===== src/rtl/ram_port_arbiter.sv =====
// rtl/ram_port_arbiter.sv - round-robin arbiter sharing one RAM port between NREQ requesters
//
// Purpose:
//    Arbitrates NREQ requesters onto a single synchronous RAM port. Grants are
//    round-robin. The current owner can hold a lock that reserves the RAM
//    across a multi-access transaction. Every access is a registered RAM
//    cycle. Read data returns to the owner RD_LAT+1 cycles after its grant.
//
// Ports:
//    clk, reset_n          clock (posedge) and asynchronous active-low reset
//    req[NREQ]             level request, held with stable operands until gnt
//    lock[NREQ]            owner keeps the RAM after its access completes
//    wr_en_n[NREQ]         per-requester op: 0=write, 1=read
//    addr[NREQ*AW]         packed addresses, requester i at [i*AW +: AW]
//    wdata[NREQ*DW]        packed write data, requester i at [i*DW +: DW]
//    gnt[NREQ]             one-hot pulse: access issued this cycle
//    rvalid[NREQ]          one-hot pulse: rdata valid for that requester
//    rdata[DW]             shared read data, holds between rvalid pulses
//    mem_address, mem_data_write, mem_wr_en (0=write)   RAM command outputs
//    mem_data_in           RAM read data, valid RD_LAT cycles after address
module ram_port_arbiter #(
   parameter int NREQ   = 2,
   parameter int AW     = 7,
   parameter int DW     = 8,
   parameter int RD_LAT = 1
) (
   input  logic               clk,
   input  logic               reset_n,
   input  logic [NREQ-1:0]    req,
   input  logic [NREQ-1:0]    lock,
   input  logic [NREQ-1:0]    wr_en_n,
   input  logic [NREQ*AW-1:0] addr,
   input  logic [NREQ*DW-1:0] wdata,
   output logic [NREQ-1:0]    gnt,
   output logic [NREQ-1:0]    rvalid,
   output logic [DW-1:0]      rdata,
   output logic [AW-1:0]      mem_address,
   output logic [DW-1:0]      mem_data_write,
   output logic               mem_wr_en,
   input  logic [DW-1:0]      mem_data_in
);

   localparam int PW = $clog2(NREQ);
   localparam int CW = (RD_LAT > 1) ? $clog2(RD_LAT) : 1;

   typedef enum logic [1:0] {S_IDLE, S_ACCESS, S_RD_WAIT} state_t;

   state_t           state_q, state_d;
   logic [PW-1:0]    ptr_q, ptr_d;
   logic [PW-1:0]    owner_q, owner_d;
   logic             owner_vld_q, owner_vld_d;
   logic [CW-1:0]    rd_cnt_q, rd_cnt_d;
   logic [NREQ-1:0]  gnt_q, gnt_d;
   logic [NREQ-1:0]  rvalid_q, rvalid_d;
   logic [DW-1:0]    rdata_q, rdata_d;
   logic [AW-1:0]    mem_address_q, mem_address_d;
   logic [DW-1:0]    mem_data_write_q, mem_data_write_d;
   logic             mem_wr_en_q, mem_wr_en_d;

   logic [AW-1:0]    addr_a  [NREQ];
   logic [DW-1:0]    wdata_a [NREQ];
   logic [NREQ-1:0]  eligible;
   logic [PW-1:0]    cand;
   logic [PW-1:0]    win_idx;
   logic             win_found;

   for (genvar i = 0; i < NREQ; i++) begin : g_unpack
      assign addr_a[i]  = addr[i*AW +: AW];
      assign wdata_a[i] = wdata[i*DW +: DW];
   end

   // A locked owner masks everyone else, even while it is not requesting.
   // owner_vld_q keeps the reset-time owner index from acting as a lock holder.
   always_comb begin
      eligible  = req;
      cand      = '0;
      win_idx   = '0;
      win_found = 1'b0;
      if (owner_vld_q && lock[owner_q]) begin
         eligible          = '0;
         eligible[owner_q] = req[owner_q];
      end
      // Search starts just after the last winner so it has lowest priority.
      for (int k = 1; k <= NREQ; k++) begin
         cand = PW'((int'(ptr_q) + k) % NREQ);
         if (!win_found && eligible[cand]) begin
            win_found = 1'b1;
            win_idx   = cand;
         end
      end
   end

   always_comb begin
      state_d          = state_q;
      ptr_d            = ptr_q;
      owner_d          = owner_q;
      owner_vld_d      = owner_vld_q;
      rd_cnt_d         = rd_cnt_q;
      gnt_d            = '0;
      rvalid_d         = '0;
      rdata_d          = rdata_q;
      mem_address_d    = mem_address_q;
      mem_data_write_d = mem_data_write_q;
      mem_wr_en_d      = mem_wr_en_q;

      case (state_q)
         S_IDLE: begin
            mem_wr_en_d = 1'b1;
            if (win_found) begin
               state_d          = S_ACCESS;
               ptr_d            = win_idx;
               owner_d          = win_idx;
               owner_vld_d      = 1'b1;
               mem_address_d    = addr_a[win_idx];
               mem_data_write_d = wdata_a[win_idx];
               mem_wr_en_d      = wr_en_n[win_idx];
               gnt_d[win_idx]   = 1'b1;
            end
         end
         S_ACCESS: begin
            if (!mem_wr_en_q) begin
               state_d     = S_IDLE;
               mem_wr_en_d = 1'b1;
            end else begin
               state_d  = S_RD_WAIT;
               rd_cnt_d = CW'(RD_LAT - 1);
            end
         end
         S_RD_WAIT: begin
            mem_wr_en_d = 1'b1;
            if (rd_cnt_q == '0) begin
               rdata_d           = mem_data_in;
               rvalid_d[owner_q] = 1'b1;
               state_d           = S_IDLE;
            end else begin
               rd_cnt_d = rd_cnt_q - CW'(1);
            end
         end
         default: begin
            state_d = S_IDLE;
         end
      endcase
   end

   always_ff @(posedge clk or negedge reset_n) begin
      if (!reset_n) begin
         state_q          <= S_IDLE;
         ptr_q            <= PW'(NREQ - 1);
         owner_q          <= '0;
         owner_vld_q      <= 1'b0;
         rd_cnt_q         <= '0;
         gnt_q            <= '0;
         rvalid_q         <= '0;
         rdata_q          <= '0;
         mem_address_q    <= '0;
         mem_data_write_q <= '0;
         mem_wr_en_q      <= 1'b1;
      end else begin
         state_q          <= state_d;
         ptr_q            <= ptr_d;
         owner_q          <= owner_d;
         owner_vld_q      <= owner_vld_d;
         rd_cnt_q         <= rd_cnt_d;
         gnt_q            <= gnt_d;
         rvalid_q         <= rvalid_d;
         rdata_q          <= rdata_d;
         mem_address_q    <= mem_address_d;
         mem_data_write_q <= mem_data_write_d;
         mem_wr_en_q      <= mem_wr_en_d;
      end
   end

   assign gnt            = gnt_q;
   assign rvalid         = rvalid_q;
   assign rdata          = rdata_q;
   assign mem_address    = mem_address_q;
   assign mem_data_write = mem_data_write_q;
   assign mem_wr_en      = mem_wr_en_q;

endmodule


===== config.mk =====
export PLATFORM = ihp-sg13g2
export DESIGN_NAME = ram_port_arbiter
export DESIGN_NICKNAME = d
export VERILOG_FILES = /design/src/rtl/ram_port_arbiter.sv
export SDC_FILE = /design/constraint.sdc
export NUM_CORES = 1
export LEC_CHECK = 0
export BUFFER_PORTS_ARGS = -buffer_cell sg13g2_buf_1
export CORE_MARGIN = 25
export CORE_UTILIZATION = 45
export DETAILED_ROUTE_END_ITERATION = 10
export PLACE_DENSITY = 0.83
export SYNTH_ARGS = -nofsm -noshare
export SYNTH_HDL_FRONTEND = slang
export SYNTH_SLANG_ARGS = --single-unit

===== constraint.sdc =====
create_clock -name clk -period 1.4 [get_ports clk]
set_input_delay 0.14 -clock clk [delete_from_list [all_inputs] [get_ports clk]]
set_output_delay 0.14 -clock clk [all_outputs]
set_load 0.1 [all_outputs]

==> flow_metrics.py, run 1 <==
metrics = {
    "synth": {
        "yosys_warnings": 1,
        "synth-main-ff-cell": "sg13g2_dfrbpq_1",
        "netlist.area_leader.share": 0.5862,
        "synth.cell_area_um2": 2758,
        "ys_types": 22,
        "postSynthRegisterBits": 33,
        "synthMostInstantiatedCell": "sg13g2_nand3_1",
        "postSynthNetCount": 190,
        "ys_seq_area_frac": 0.5862,
        "syn_inst": 144,
        "post_synth_most_frequent_cells": "sg13g2_nand3_1 (46), sg13g2_dfrbpq_1 (33), sg13g2_o21ai_1 (15), sg13g2_mux2_1 (8), sg13g2_and2_1 (6)",
        "synth_area_leader_cell": "sg13g2_dfrbpq_1",
        "syn-mean-instance-area_um2": 19.15,
        "biggest_area_contributors_in_the_synthesized_netlist": "sg13g2_dfrbpq_1 (59%), sg13g2_nand3_1 (15%), sg13g2_mux2_1 (5.3%)",
    },
    "min_path": {
        "hold-path-endpoint": "mem_address[0]",
        "hold_path_startpoint": "addr[0]",
        "hold_path_depth": 3,
        "worst_hold_check_path_type": "in -> reg",
    },
    "floorplanning": {
        "boundaryPins": 74,
        "inserted_tap_cell_count": 0,
        "std_cell_rows": 20,
        "die_w_um": 128.3,
        "die-area_um2": 16460,
        "initial_utilization": 0.4691,
        "die_height_um": 128.3,
        "design.core.area_um2": 5879,
    },
    "power": {
        "power.density_nw_per_um2": 1335,
        "p_total_mw": 4.571,
        "ir_drop_mv": 8.513,
        "total_leakage_power_nw": 165.6,
    },
    "setup_path": {
        "startpoint": "owner_q",
        "crit_required_ps": 1500,
        "worst_path_most_repeated_cell": "sg13g2_nand3_1",
        "worst_reg2reg_path_startpoint": "owner_q",
        "worstReg2RegEnd": "mem_data_write[2]",
        "crit_family": "simple AND/OR/NAND/NOR gates",
        "crit_path_top_delay_cell": "sg13g2_a221oi_1",
        "path_cells": "nand3b_1 -> a221oi_1 -> buf_1 -> nand3_1 -> nand3_1",
        "worst_setup_path_end_kind": "flip-flop",
        "crit_fanout": 8,
        "critical_path_arrival_ps": 1320,
        "slowest_delay_ps": 290,
        "worstSetupPathType": "reg -> reg",
        "setup.reg_to_reg.worst_slack_ps": 180,
        "reg2regPathDepth": 5,
        "worst_setup_path_start_kind": "flip-flop",
        "timing.critical_path.buf_inv": 1,
    },
    "sta": {
        "grt_setup_unrepaired": "false",
        "setup_slack_ps": 181.6,
        "fmax_ghz": 0.8207,
        "worst_slew_pin_slew_ps": 455.4,
        "setup_viol": 0,
        "finalHoldViolations": 0,
        "drv_fanout": 0,
        "maxSlewViolCount": 0,
        "finalCritPeriodShare": 0.8703,
        "period_needed_ps": 1218,
        "clock-skew-final_ps": 4.103,
        "setup_tns_ps": 0,
        "max-slew-margin-rel": 0.8184,
        "timing.hold.ws_ps": 105.3,
    },
    "final_layout": {
        "instances_no_fill": 237,
        "num-nets-final": 278,
        "fin_area_um2": 3424,
        "layout.filler_cells": 346,
        "layout-drive-gt1-share": 0.05485,
        "area.growth.synth_to_final_pct": 24.14,
        "final_core_utilization": 0.5824,
        "diode_insertion_count_for_antenna_repair": 0,
    },
    "clock_network": {
        "clkSlewWorstSetupHoldPaths_ps": 40,
        "tritoncts.num_buffers": 9,
        "post_cts.repair.setup_buffers": 0,
        "ctsHoldBuffers": 0,
        "cts.repair.resized": 0,
        "cts-root-to-sink-buffers": 2,
        "cts.sink_count": 33,
        "h-tree-depth": 3,
        "ctsRootBufferMaster": "sg13g2_buf_4",
        "cts_tree": "built",
        "clkLatencyLatePin_ps": 220,
    },
    "route": {
        "drcViolationCount": 0,
        "routedWlPerCell_um": 28.08,
        "via_count_normalized_by_instance_count": 5.658,
        "postRouteAntennaNets": 0,
        "drt-total-wl_um": 6656,
        "drt_pass1_iterations": 4,
        "detailedRoute.firstIterationViolations": 100,
        "vias": 1341,
    },
    "global_routing": {
        "globalRouteOverflowTotal": 0,
        "grt_max_degree": 9,
        "antenna_found_initial": 0,
        "global_route.usage.total": 0.05881,
        "grt_first_pass_wirelength_um": 10120,
        "first_global_vias": 1420,
    },
    "job": {
        "timing.max_cap.violations": 0,
    },
    "place": {
        "dp_worst_setup_slack_ps": 137.9,
        "gp_congestion": 0.5316,
        "dpl.hpwl_um": 5462,
        "number_of_buffer_cells_added_on_primary_ports": 73,
        "placed_area_um2": 3248,
        "placedCellCount": 220,
    },
    "run_status": {
        "run_status": "finished, final reports clean",
    },
}
state kept, by name (all words and copies together) (netlist names):
signal / flops
mem_wr_en: 1
mem_address: 7
rdata: 8
mem_data_write: 8
state_q: 2
owner_q: 1
ptr_q: 1
rvalid: 2
owner_vld_q: 1
gnt: 2
tightest hold or removal path, cell delays in order:
cell            delay (ps)
sg13g2_buf_1            50
sg13g2_nand3_1          30
sg13g2_nand3_1          60
layout by cell type (no fill, tap or decap):
| cell | netlist | routed |
|---|---|---|
| sg13g2_a21o_1 | 2 | 2 |
| sg13g2_a21oi_1 | 1 | 1 |
| sg13g2_a221oi_1 | 1 | 1 |
| sg13g2_a22oi_1 | 2 | 2 |
| sg13g2_and2_1 | 6 | 6 |
| sg13g2_and3_1 | 1 | 1 |
| sg13g2_and4_2 | 1 | 1 |
| sg13g2_buf_1 | 4 | 87 |
| sg13g2_buf_2 | 3 | 3 |
| sg13g2_buf_4 | 4 | 9 |
| sg13g2_dfrbpq_1 | 33 | 33 |
| sg13g2_inv_1 | 5 | 12 |
| sg13g2_mux2_1 | 8 | 8 |
| sg13g2_nand2b_1 | 2 | 2 |
| sg13g2_nand3_1 | 46 | 46 |
| sg13g2_nand3b_1 | 3 | 3 |
| sg13g2_nor2_1 | 1 | 1 |
| sg13g2_nor2b_1 | 2 | 2 |
| sg13g2_nor3_1 | 1 | 1 |
| sg13g2_o21ai_1 | 15 | 15 |
| sg13g2_or2_1 | 1 | 1 |
how the worst max path moves through the flow:
| stage | end | slack, ps | depth (start not counted) |
|---|---|---|---|
| 2_1_floorplan | mem_address[1] | 430 | 6 |
| 3_3_place_gp | mem_address[1] | 220 | 5 |
| 3_5_place_dp | mem_data_write[2] | 140 | 5 |
| 4_1_cts | mem_data_write[2] | 120 | 5 |
| 5_1_grt | mem_data_write[2] | 90 | 5 |
| 6_report | mem_data_write[2] | 180 | 5 |
final cells by class:
| class | count | area, um^2 | share of cell area |
|---|---|---|---|
| Sequential cell | 33 | 1617 | 0.4722 |
| Multi-Input combinational cell | 93 | 952.6 | 0.2782 |
| Timing Repair Buffer | 90 | 658.6 | 0.1924 |
| Clock buffer | 9 | 130.6 | 0.03816 |
| Clock inverter | 7 | 38.10 | 0.01113 |
| Inverter | 5 | 27.22 | 0.007949 |
logic make-up after synthesis:
kind of cell    synth area share
simple gates              0.2178
flops                     0.5862
compound gates           0.07497
buf+inv                  0.06842
mux                      0.05263
where the power goes:
part / switching (mW) / internal, mW / total (mW)
Sequential: 0.131 / 1.85 / 1.98
Clock: 0.224 / 0.250 / 0.474
Combinational: 1.71 / 0.409 / 2.12
Total: 2.06 / 2.51 / 4.57
metal layers:
layer | part of all wire | routed length (um) | vias up | GRT usage
Metal3 | 0.37 | 2492 | 33 | 0.07750
Metal1 | - | - | 719 | -
Metal5 | 0 | 0 | - | 0
Metal4 | 0.038 | 252 | 0 | 0.001730
Metal2 | 0.59 | 3911 | 589 | 0.1669
Power figures use the tool's default switching activity.
==> run 2, diff against run 1 <==
ABC_AREA = 1   (was default)
PLACE_DENSITY = 0.81   (was 0.83)
==> run 2 against run 1 <==
Critical path depth grew 2. Clock-buffer cell count is the same. Cell count grew 7.6%. Critical path type unchanged. Largest cell class unchanged. Highest routed layer unchanged.
==> flow_metrics.py, run 2 <==
metrics = {
    "sta": {
        "drv_fanout": 0,
        "max-slew-margin-rel": 0.8236,
        "period_needed_ps": 1094,
        "fmax_ghz": 0.9137,
        "finalHoldViolations": 0,
        "finalCritPeriodShare": 0.7817,
        "setup_slack_ps": 305.6,
        "setup_tns_ps": 0,
        "clock-skew-final_ps": 2.213,
        "grt_setup_unrepaired": "false",
        "setup_viol": 0,
        "worst_slew_pin_slew_ps": 442.3,
        "maxSlewViolCount": 0,
    },
    "power": {
        "clock_power_share": 0.098,
        "total_leakage_power_nw": 168.8,
        "power.share.sequential": 0.413,
        "comb_power_share": 0.489,
        "internal_power_mw": 2.665,
        "power.density_nw_per_um2": 1340,
        "total_switching_power_mw": 2.158,
        "sw_frac_of_total": 0.4474,
        "ir_drop_mv": 11.41,
    },
    "clock_network": {
        "clkLatencyLatePin_ps": 220,
        "cts-root-to-sink-buffers": 2,
        "tritoncts.num_buffers": 9,
        "cts.repair.resized": 0,
        "cts_tree": "built",
        "h-tree-depth": 3,
        "ctsHoldBuffers": 0,
        "cts.sink_count": 33,
        "post_cts.repair.setup_buffers": 0,
        "clkSlewWorstSetupHoldPaths_ps": 40,
        "ctsRootBufferMaster": "sg13g2_buf_4",
    },
    "route": {
        "routedWlPerCell_um": 24.95,
        "via_count_normalized_by_instance_count": 4.953,
        "postRouteAntennaNets": 0,
        "drt-total-wl_um": 6362,
        "wl_metal2_um": 3254,
        "routed-wl-metal4_um": 53,
        "drcViolationCount": 0,
        "wl_metal3_um": 3054,
        "vias": 1263,
        "drt_pass1_iterations": 4,
        "detailedRoute.firstIterationViolations": 72,
    },
    "global_routing": {
        "antenna_found_initial": 0,
        "grt_max_degree": 9,
        "grt_first_pass_wirelength_um": 9568,
        "global_route.usage.total": 0.05195,
        "first_global_vias": 1381,
        "globalRouteOverflowTotal": 0,
    },
    "synth": {
        "ys_types": 20,
        "biggest_area_contributors_in_the_synthesized_netlist": "sg13g2_dfrbpq_1 (55%), sg13g2_nor2b_2 (7.4%), sg13g2_nand3_1 (6.5%)",
        "syn_inst": 156,
        "synth.cell_area_um2": 2930,
        "yosys_warnings": 1,
        "postSynthNetCount": 202,
        "syn-mean-instance-area_um2": 18.78,
        "synthMostInstantiatedCell": "sg13g2_dfrbpq_1",
        "post_synth_most_frequent_cells": "sg13g2_dfrbpq_1 (33), sg13g2_nand3_1 (21), sg13g2_nor2b_2 (17), sg13g2_nand2_1 (14), sg13g2_nor2b_1 (13)",
        "postSynthRegisterBits": 33,
        "synth_area_leader_cell": "sg13g2_dfrbpq_1",
        "synth-main-ff-cell": "sg13g2_dfrbpq_1",
        "netlist.area_leader.share": 0.5517,
        "ys_seq_area_frac": 0.5517,
    },
    "setup_path": {
        "critical_path_arrival_ps": 1190,
        "crit_fanout": 8,
        "worst_setup_path_start_kind": "flip-flop",
        "worst_setup_path_end_kind": "flip-flop",
        "worstSetupPathType": "reg -> reg",
        "startpoint": "owner_vld_q",
        "setup.reg_to_reg.worst_slack_ps": 310,
        "crit_required_ps": 1500,
        "worst_reg2reg_path_startpoint": "owner_vld_q",
    },
    "final_layout": {
        "most-common-layout-cells": "sg13g2_buf_1 (90), sg13g2_dfrbpq_1 (33), sg13g2_nand3_1 (21), sg13g2_nor2b_2 (17), sg13g2_inv_1 (15)",
        "fin_area_um2": 3600,
        "area.growth.synth_to_final_pct": 22.85,
        "num-nets-final": 296,
        "diode_insertion_count_for_antenna_repair": 0,
        "instances_no_fill": 255,
        "layout.filler_cells": 348,
        "final_core_utilization": 0.5940,
        "layout-drive-gt1-share": 0.1882,
        "mostFrequentLayoutCell": "sg13g2_buf_1",
    },
    "floorplanning": {
        "die-area_um2": 17080,
        "inserted_tap_cell_count": 0,
        "std_cell_rows": 20,
        "die_w_um": 130.7,
        "die_height_um": 130.7,
        "design.core.area_um2": 6060,
        "initial_utilization": 0.4835,
        "boundaryPins": 74,
    },
    "run_status": {
        "run_status": "finished, final reports clean",
    },
    "place": {
        "gp_congestion": 0.5324,
        "placed_area_um2": 3431,
        "placedCellCount": 239,
        "dpl.hpwl_um": 5354,
        "number_of_buffer_cells_added_on_primary_ports": 73,
        "dp_worst_setup_slack_ps": 300.6,
    },
    "min_path": {
        "hold_path_startpoint": "addr[2]",
        "worst_hold_check_path_type": "in -> reg",
    },
    "job": {
        "timing.max_cap.violations": 0,
    },
}
[run 2: metal layers]
metal / share of wire / vias to the layer above / track usage
Metal4: 0.0083 / 0 / 0
Metal3: 0.48 / 12 / 0.08692
Metal2: 0.51 / 536 / 0.1248
Metal5: 0 / - / 0
Metal1: - / 715 / -
[run 2: power by group through the flow]
stage	Sequential [mW]	Combinational, mW	Clock, mW
global placement	2.00	2.34	0
global route	2.02	2.49	0.542
detailed placement	2.00	2.38	0
floorplan	3.23	0.830	0
finish	1.99	2.36	0.474
CTS	1.99	2.38	0.490
[run 2: path summary, 6_finish.rpt]
path                                     endpoint  depth (start not counted)
min in group asynchronous          mem_address[5]                          1
worst max register to register  mem_data_write[0]                          7
max in group asynchronous          mem_address[2]                          3
worst min-delay path               mem_address[2]                          3
worst max-delay path            mem_data_write[0]                          7
worst min register to register         state_q[1]                          1
[run 2: layout make-up]
cell class / instances / area (um^2) / area share
flip-flops and latches: 33 / 1617 / 0.4491
multi-input cells: 107 / 1107 / 0.3075
repair buffers: 90 / 653.2 / 0.1815
clock buffers: 9 / 130.6 / 0.03629
inverters: 9 / 54.43 / 0.01512
clock inverters: 7 / 38.10 / 0.01058
[run 2: metrics by stage]
step | hold WS (ps) | power (mW)
floorplan | 237.0 | 4.056
global placement | 264.8 | 4.341
detailed placement | 267.9 | 4.381
CTS | 76.13 | 4.866
global route | 72.82 | 5.048
finish | 87.06 | 4.824
[run 2: critical path: stages (launching register included)]
cell,delay (ps)
sg13g2_dfrbpq_1,210
sg13g2_nand3_1,150
sg13g2_nand3_1,100
sg13g2_nand3_1,130
sg13g2_buf_1,220
sg13g2_nor2b_2,90
sg13g2_nor2_2,50
sg13g2_nand2_2,30
[run 2: logic make-up (layout without fill, tap and decap cells)]
family	count (synthesis)	after routing	share of synthesized area
buf+inv	16	115	0.07059
simple gates	95	95	0.3139
flops	33	33	0.5517
mux	8	8	0.04954
compound gates	4	4	0.01424
==> run 3, diff against run 2 <==
clock period = 1.1 ns   (was 1.4 ns; I/O delays follow)
==> run 3 against run 2 <==
Flip-flop and latch count stayed put. Core utilization is 1.4 points higher. Largest power group unchanged. Total power is 29% higher. Critical endpoint unchanged. Non-clock buffer count stayed put. Via count is 0.16% higher. Highest routed layer unchanged. Worst hold slack worse by 29 ps.
==> flow_metrics.py, run 3 (synthesis gave the netlist of run 2 again) <==
metrics = {
    "run_status": {
        "run_status": "finished, final reports clean",
    },
    "final_layout": {
        "area.growth.synth_to_final_pct": 25.76,
        "final_core_utilization": 0.6081,
        "layout-drive-gt1-share": 0.2353,
        "seq_area_um2": 1617,
        "multi_input_comb_area_um2": 1107,
        "most-common-layout-cells": "sg13g2_buf_1 (78), sg13g2_dfrbpq_1 (33), sg13g2_nand3_1 (21), sg13g2_nor2b_2 (17), sg13g2_inv_1 (15)",
        "mostFrequentLayoutCell": "sg13g2_buf_1",
        "layout.filler_cells": 314,
        "diode_insertion_count_for_antenna_repair": 0,
        "num-nets-final": 296,
    },
    "sta": {
        "max-slew-margin-rel": 0.8249,
        "fmax_ghz": 0.9845,
        "clock-skew-final_ps": 1.686,
        "period_needed_ps": 1016,
        "maxSlewViolCount": 0,
        "drv_fanout": 0,
        "setup_viol": 0,
        "setup_tns_ps": 0,
        "worst_slew_pin_slew_ps": 439.1,
        "finalHoldViolations": 0,
        "finalCritPeriodShare": 0.9234,
        "grt_setup_unrepaired": "false",
    },
    "route": {
        "routedWlPerCell_um": 24.23,
        "vias": 1265,
        "via_count_normalized_by_instance_count": 4.961,
        "drt-total-wl_um": 6178,
        "postRouteAntennaNets": 0,
        "detailedRoute.firstIterationViolations": 54,
        "drcViolationCount": 0,
        "drt_pass1_iterations": 4,
    },
    "min_path": {
        "hold_path_depth": 3,
        "worst_hold_check_path_type": "in -> reg",
        "hold-path-endpoint": "mem_address[4]",
        "hold_path_startpoint": "addr[4]",
    },
    "setup_path": {
        "startpoint": "owner_vld_q",
        "worst_path_most_repeated_cell": "sg13g2_nand3_1",
        "worst_setup_path_start_kind": "flip-flop",
        "worstReg2RegEnd": "mem_data_write[0]",
        "worst_reg2reg_path_startpoint": "owner_vld_q",
        "crit_fanout": 8,
        "crit_required_ps": 1200,
        "critical_path_arrival_ps": 1120,
        "slowest_delay_ps": 210,
        "worst_setup_path_end_kind": "flip-flop",
        "path_cells": "nand3_1 -> nand3_1 -> nand3_1 -> buf_1 -> buf_4 -> nor2b_2 -> nor2_2 -> nand2_2",
        "crit_path_top_delay_cell": "sg13g2_dfrbpq_1",
        "worstSetupPathType": "reg -> reg",
        "reg2regPathDepth": 8,
        "setup.reg_to_reg.worst_slack_ps": 80,
    },
    "power": {
        "total_leakage_power_nw": 172.6,
        "power.density_nw_per_um2": 1683,
        "ir_drop_mv": 15.72,
    },
    "global_routing": {
        "antenna_found_initial": 0,
        "global_route.usage.total": 0.05131,
        "grt_max_degree": 9,
        "globalRouteOverflowTotal": 0,
        "first_global_vias": 1441,
        "grt_first_pass_wirelength_um": 9446,
    },
    "clock_network": {
        "clkLatencyLatePin_ps": 220,
        "cts.sink_count": 33,
        "ctsHoldBuffers": 0,
        "tritoncts.num_buffers": 9,
        "cts_tree": "built",
        "ctsRootBufferMaster": "sg13g2_buf_4",
        "h-tree-depth": 3,
        "post_cts.repair.setup_buffers": 0,
        "cts.repair.resized": 0,
        "cts-root-to-sink-buffers": 2,
        "clkSlewWorstSetupHoldPaths_ps": 40,
    },
    "floorplanning": {
        "inserted_tap_cell_count": 0,
        "design.core.area_um2": 6060,
        "die-area_um2": 17080,
        "die_height_um": 130.7,
        "boundaryPins": 74,
        "die_w_um": 130.7,
        "std_cell_rows": 20,
        "initial_utilization": 0.4835,
    },
    "place": {
        "number_of_buffer_cells_added_on_primary_ports": 73,
        "gp_congestion": 0.5451,
        "dpl.hpwl_um": 5232,
    },
    "job": {
        "timing.max_cap.violations": 0,
    },
}
-- run 3: routing by layer --
metal   global-route usage  up-vias  routed length (um)
Metal1                   -      715                   -
Metal2              0.1143      544                3090
Metal3             0.09284        6                3051
Metal4                   0        0                  36
Metal5                   0        -                   0
-- run 3: cell type report --
| type | count | share of cell area |
|---|---|---|
| timing repair buffer | 90 | 0.2004 |
| inverter | 9 | 0.01477 |
| clock inverter | 7 | 0.01034 |
| sequential | 33 | 0.4387 |
| multi-input combinational | 107 | 0.3003 |
| clock buffer | 9 | 0.03545 |
-- run 3: critical path, delay by kind of cell (launching register included) --
family / cells / cell delay (ps)
buffers and inverters: 2 / 230
DFF: 1 / 210
and+or+nand+nor: 6 / 450
-- run 3: through the flow --
stage	area (um^2)	hold WS, ps	total power, mW	std cells	worst slack [ps]
final	3685	57.91	6.203	255	84.22
after global routing	3685	38.80	6.503	255	0.6531
after CTS	3685	47.51	6.263	255	85.88
after floorplan	2930	207.0	5.163	156	214.1
after global placement	3516	260.1	5.608	239	127.8
after detailed placement	3516	269.0	5.642	239	98.39
-- run 3: power breakdown --
part           internal [mW]  total [mW]  switching [mW]
clock                  0.318       0.609           0.290
combinational          0.773        3.06            2.29
sequential              2.38        2.53           0.157
-- run 3: worst max-delay path by stage --
stage                              endpoint  slack [ps]  depth (start not counted)
after global placement       mem_address[5]         130                          8
after global routing      mem_data_write[0]         0.7                          8
after detailed placement  mem_data_write[0]         100                          8
final                     mem_data_write[0]          80                          8
after CTS                 mem_data_write[0]          90                          8
after floorplan              mem_address[5]         210                          8
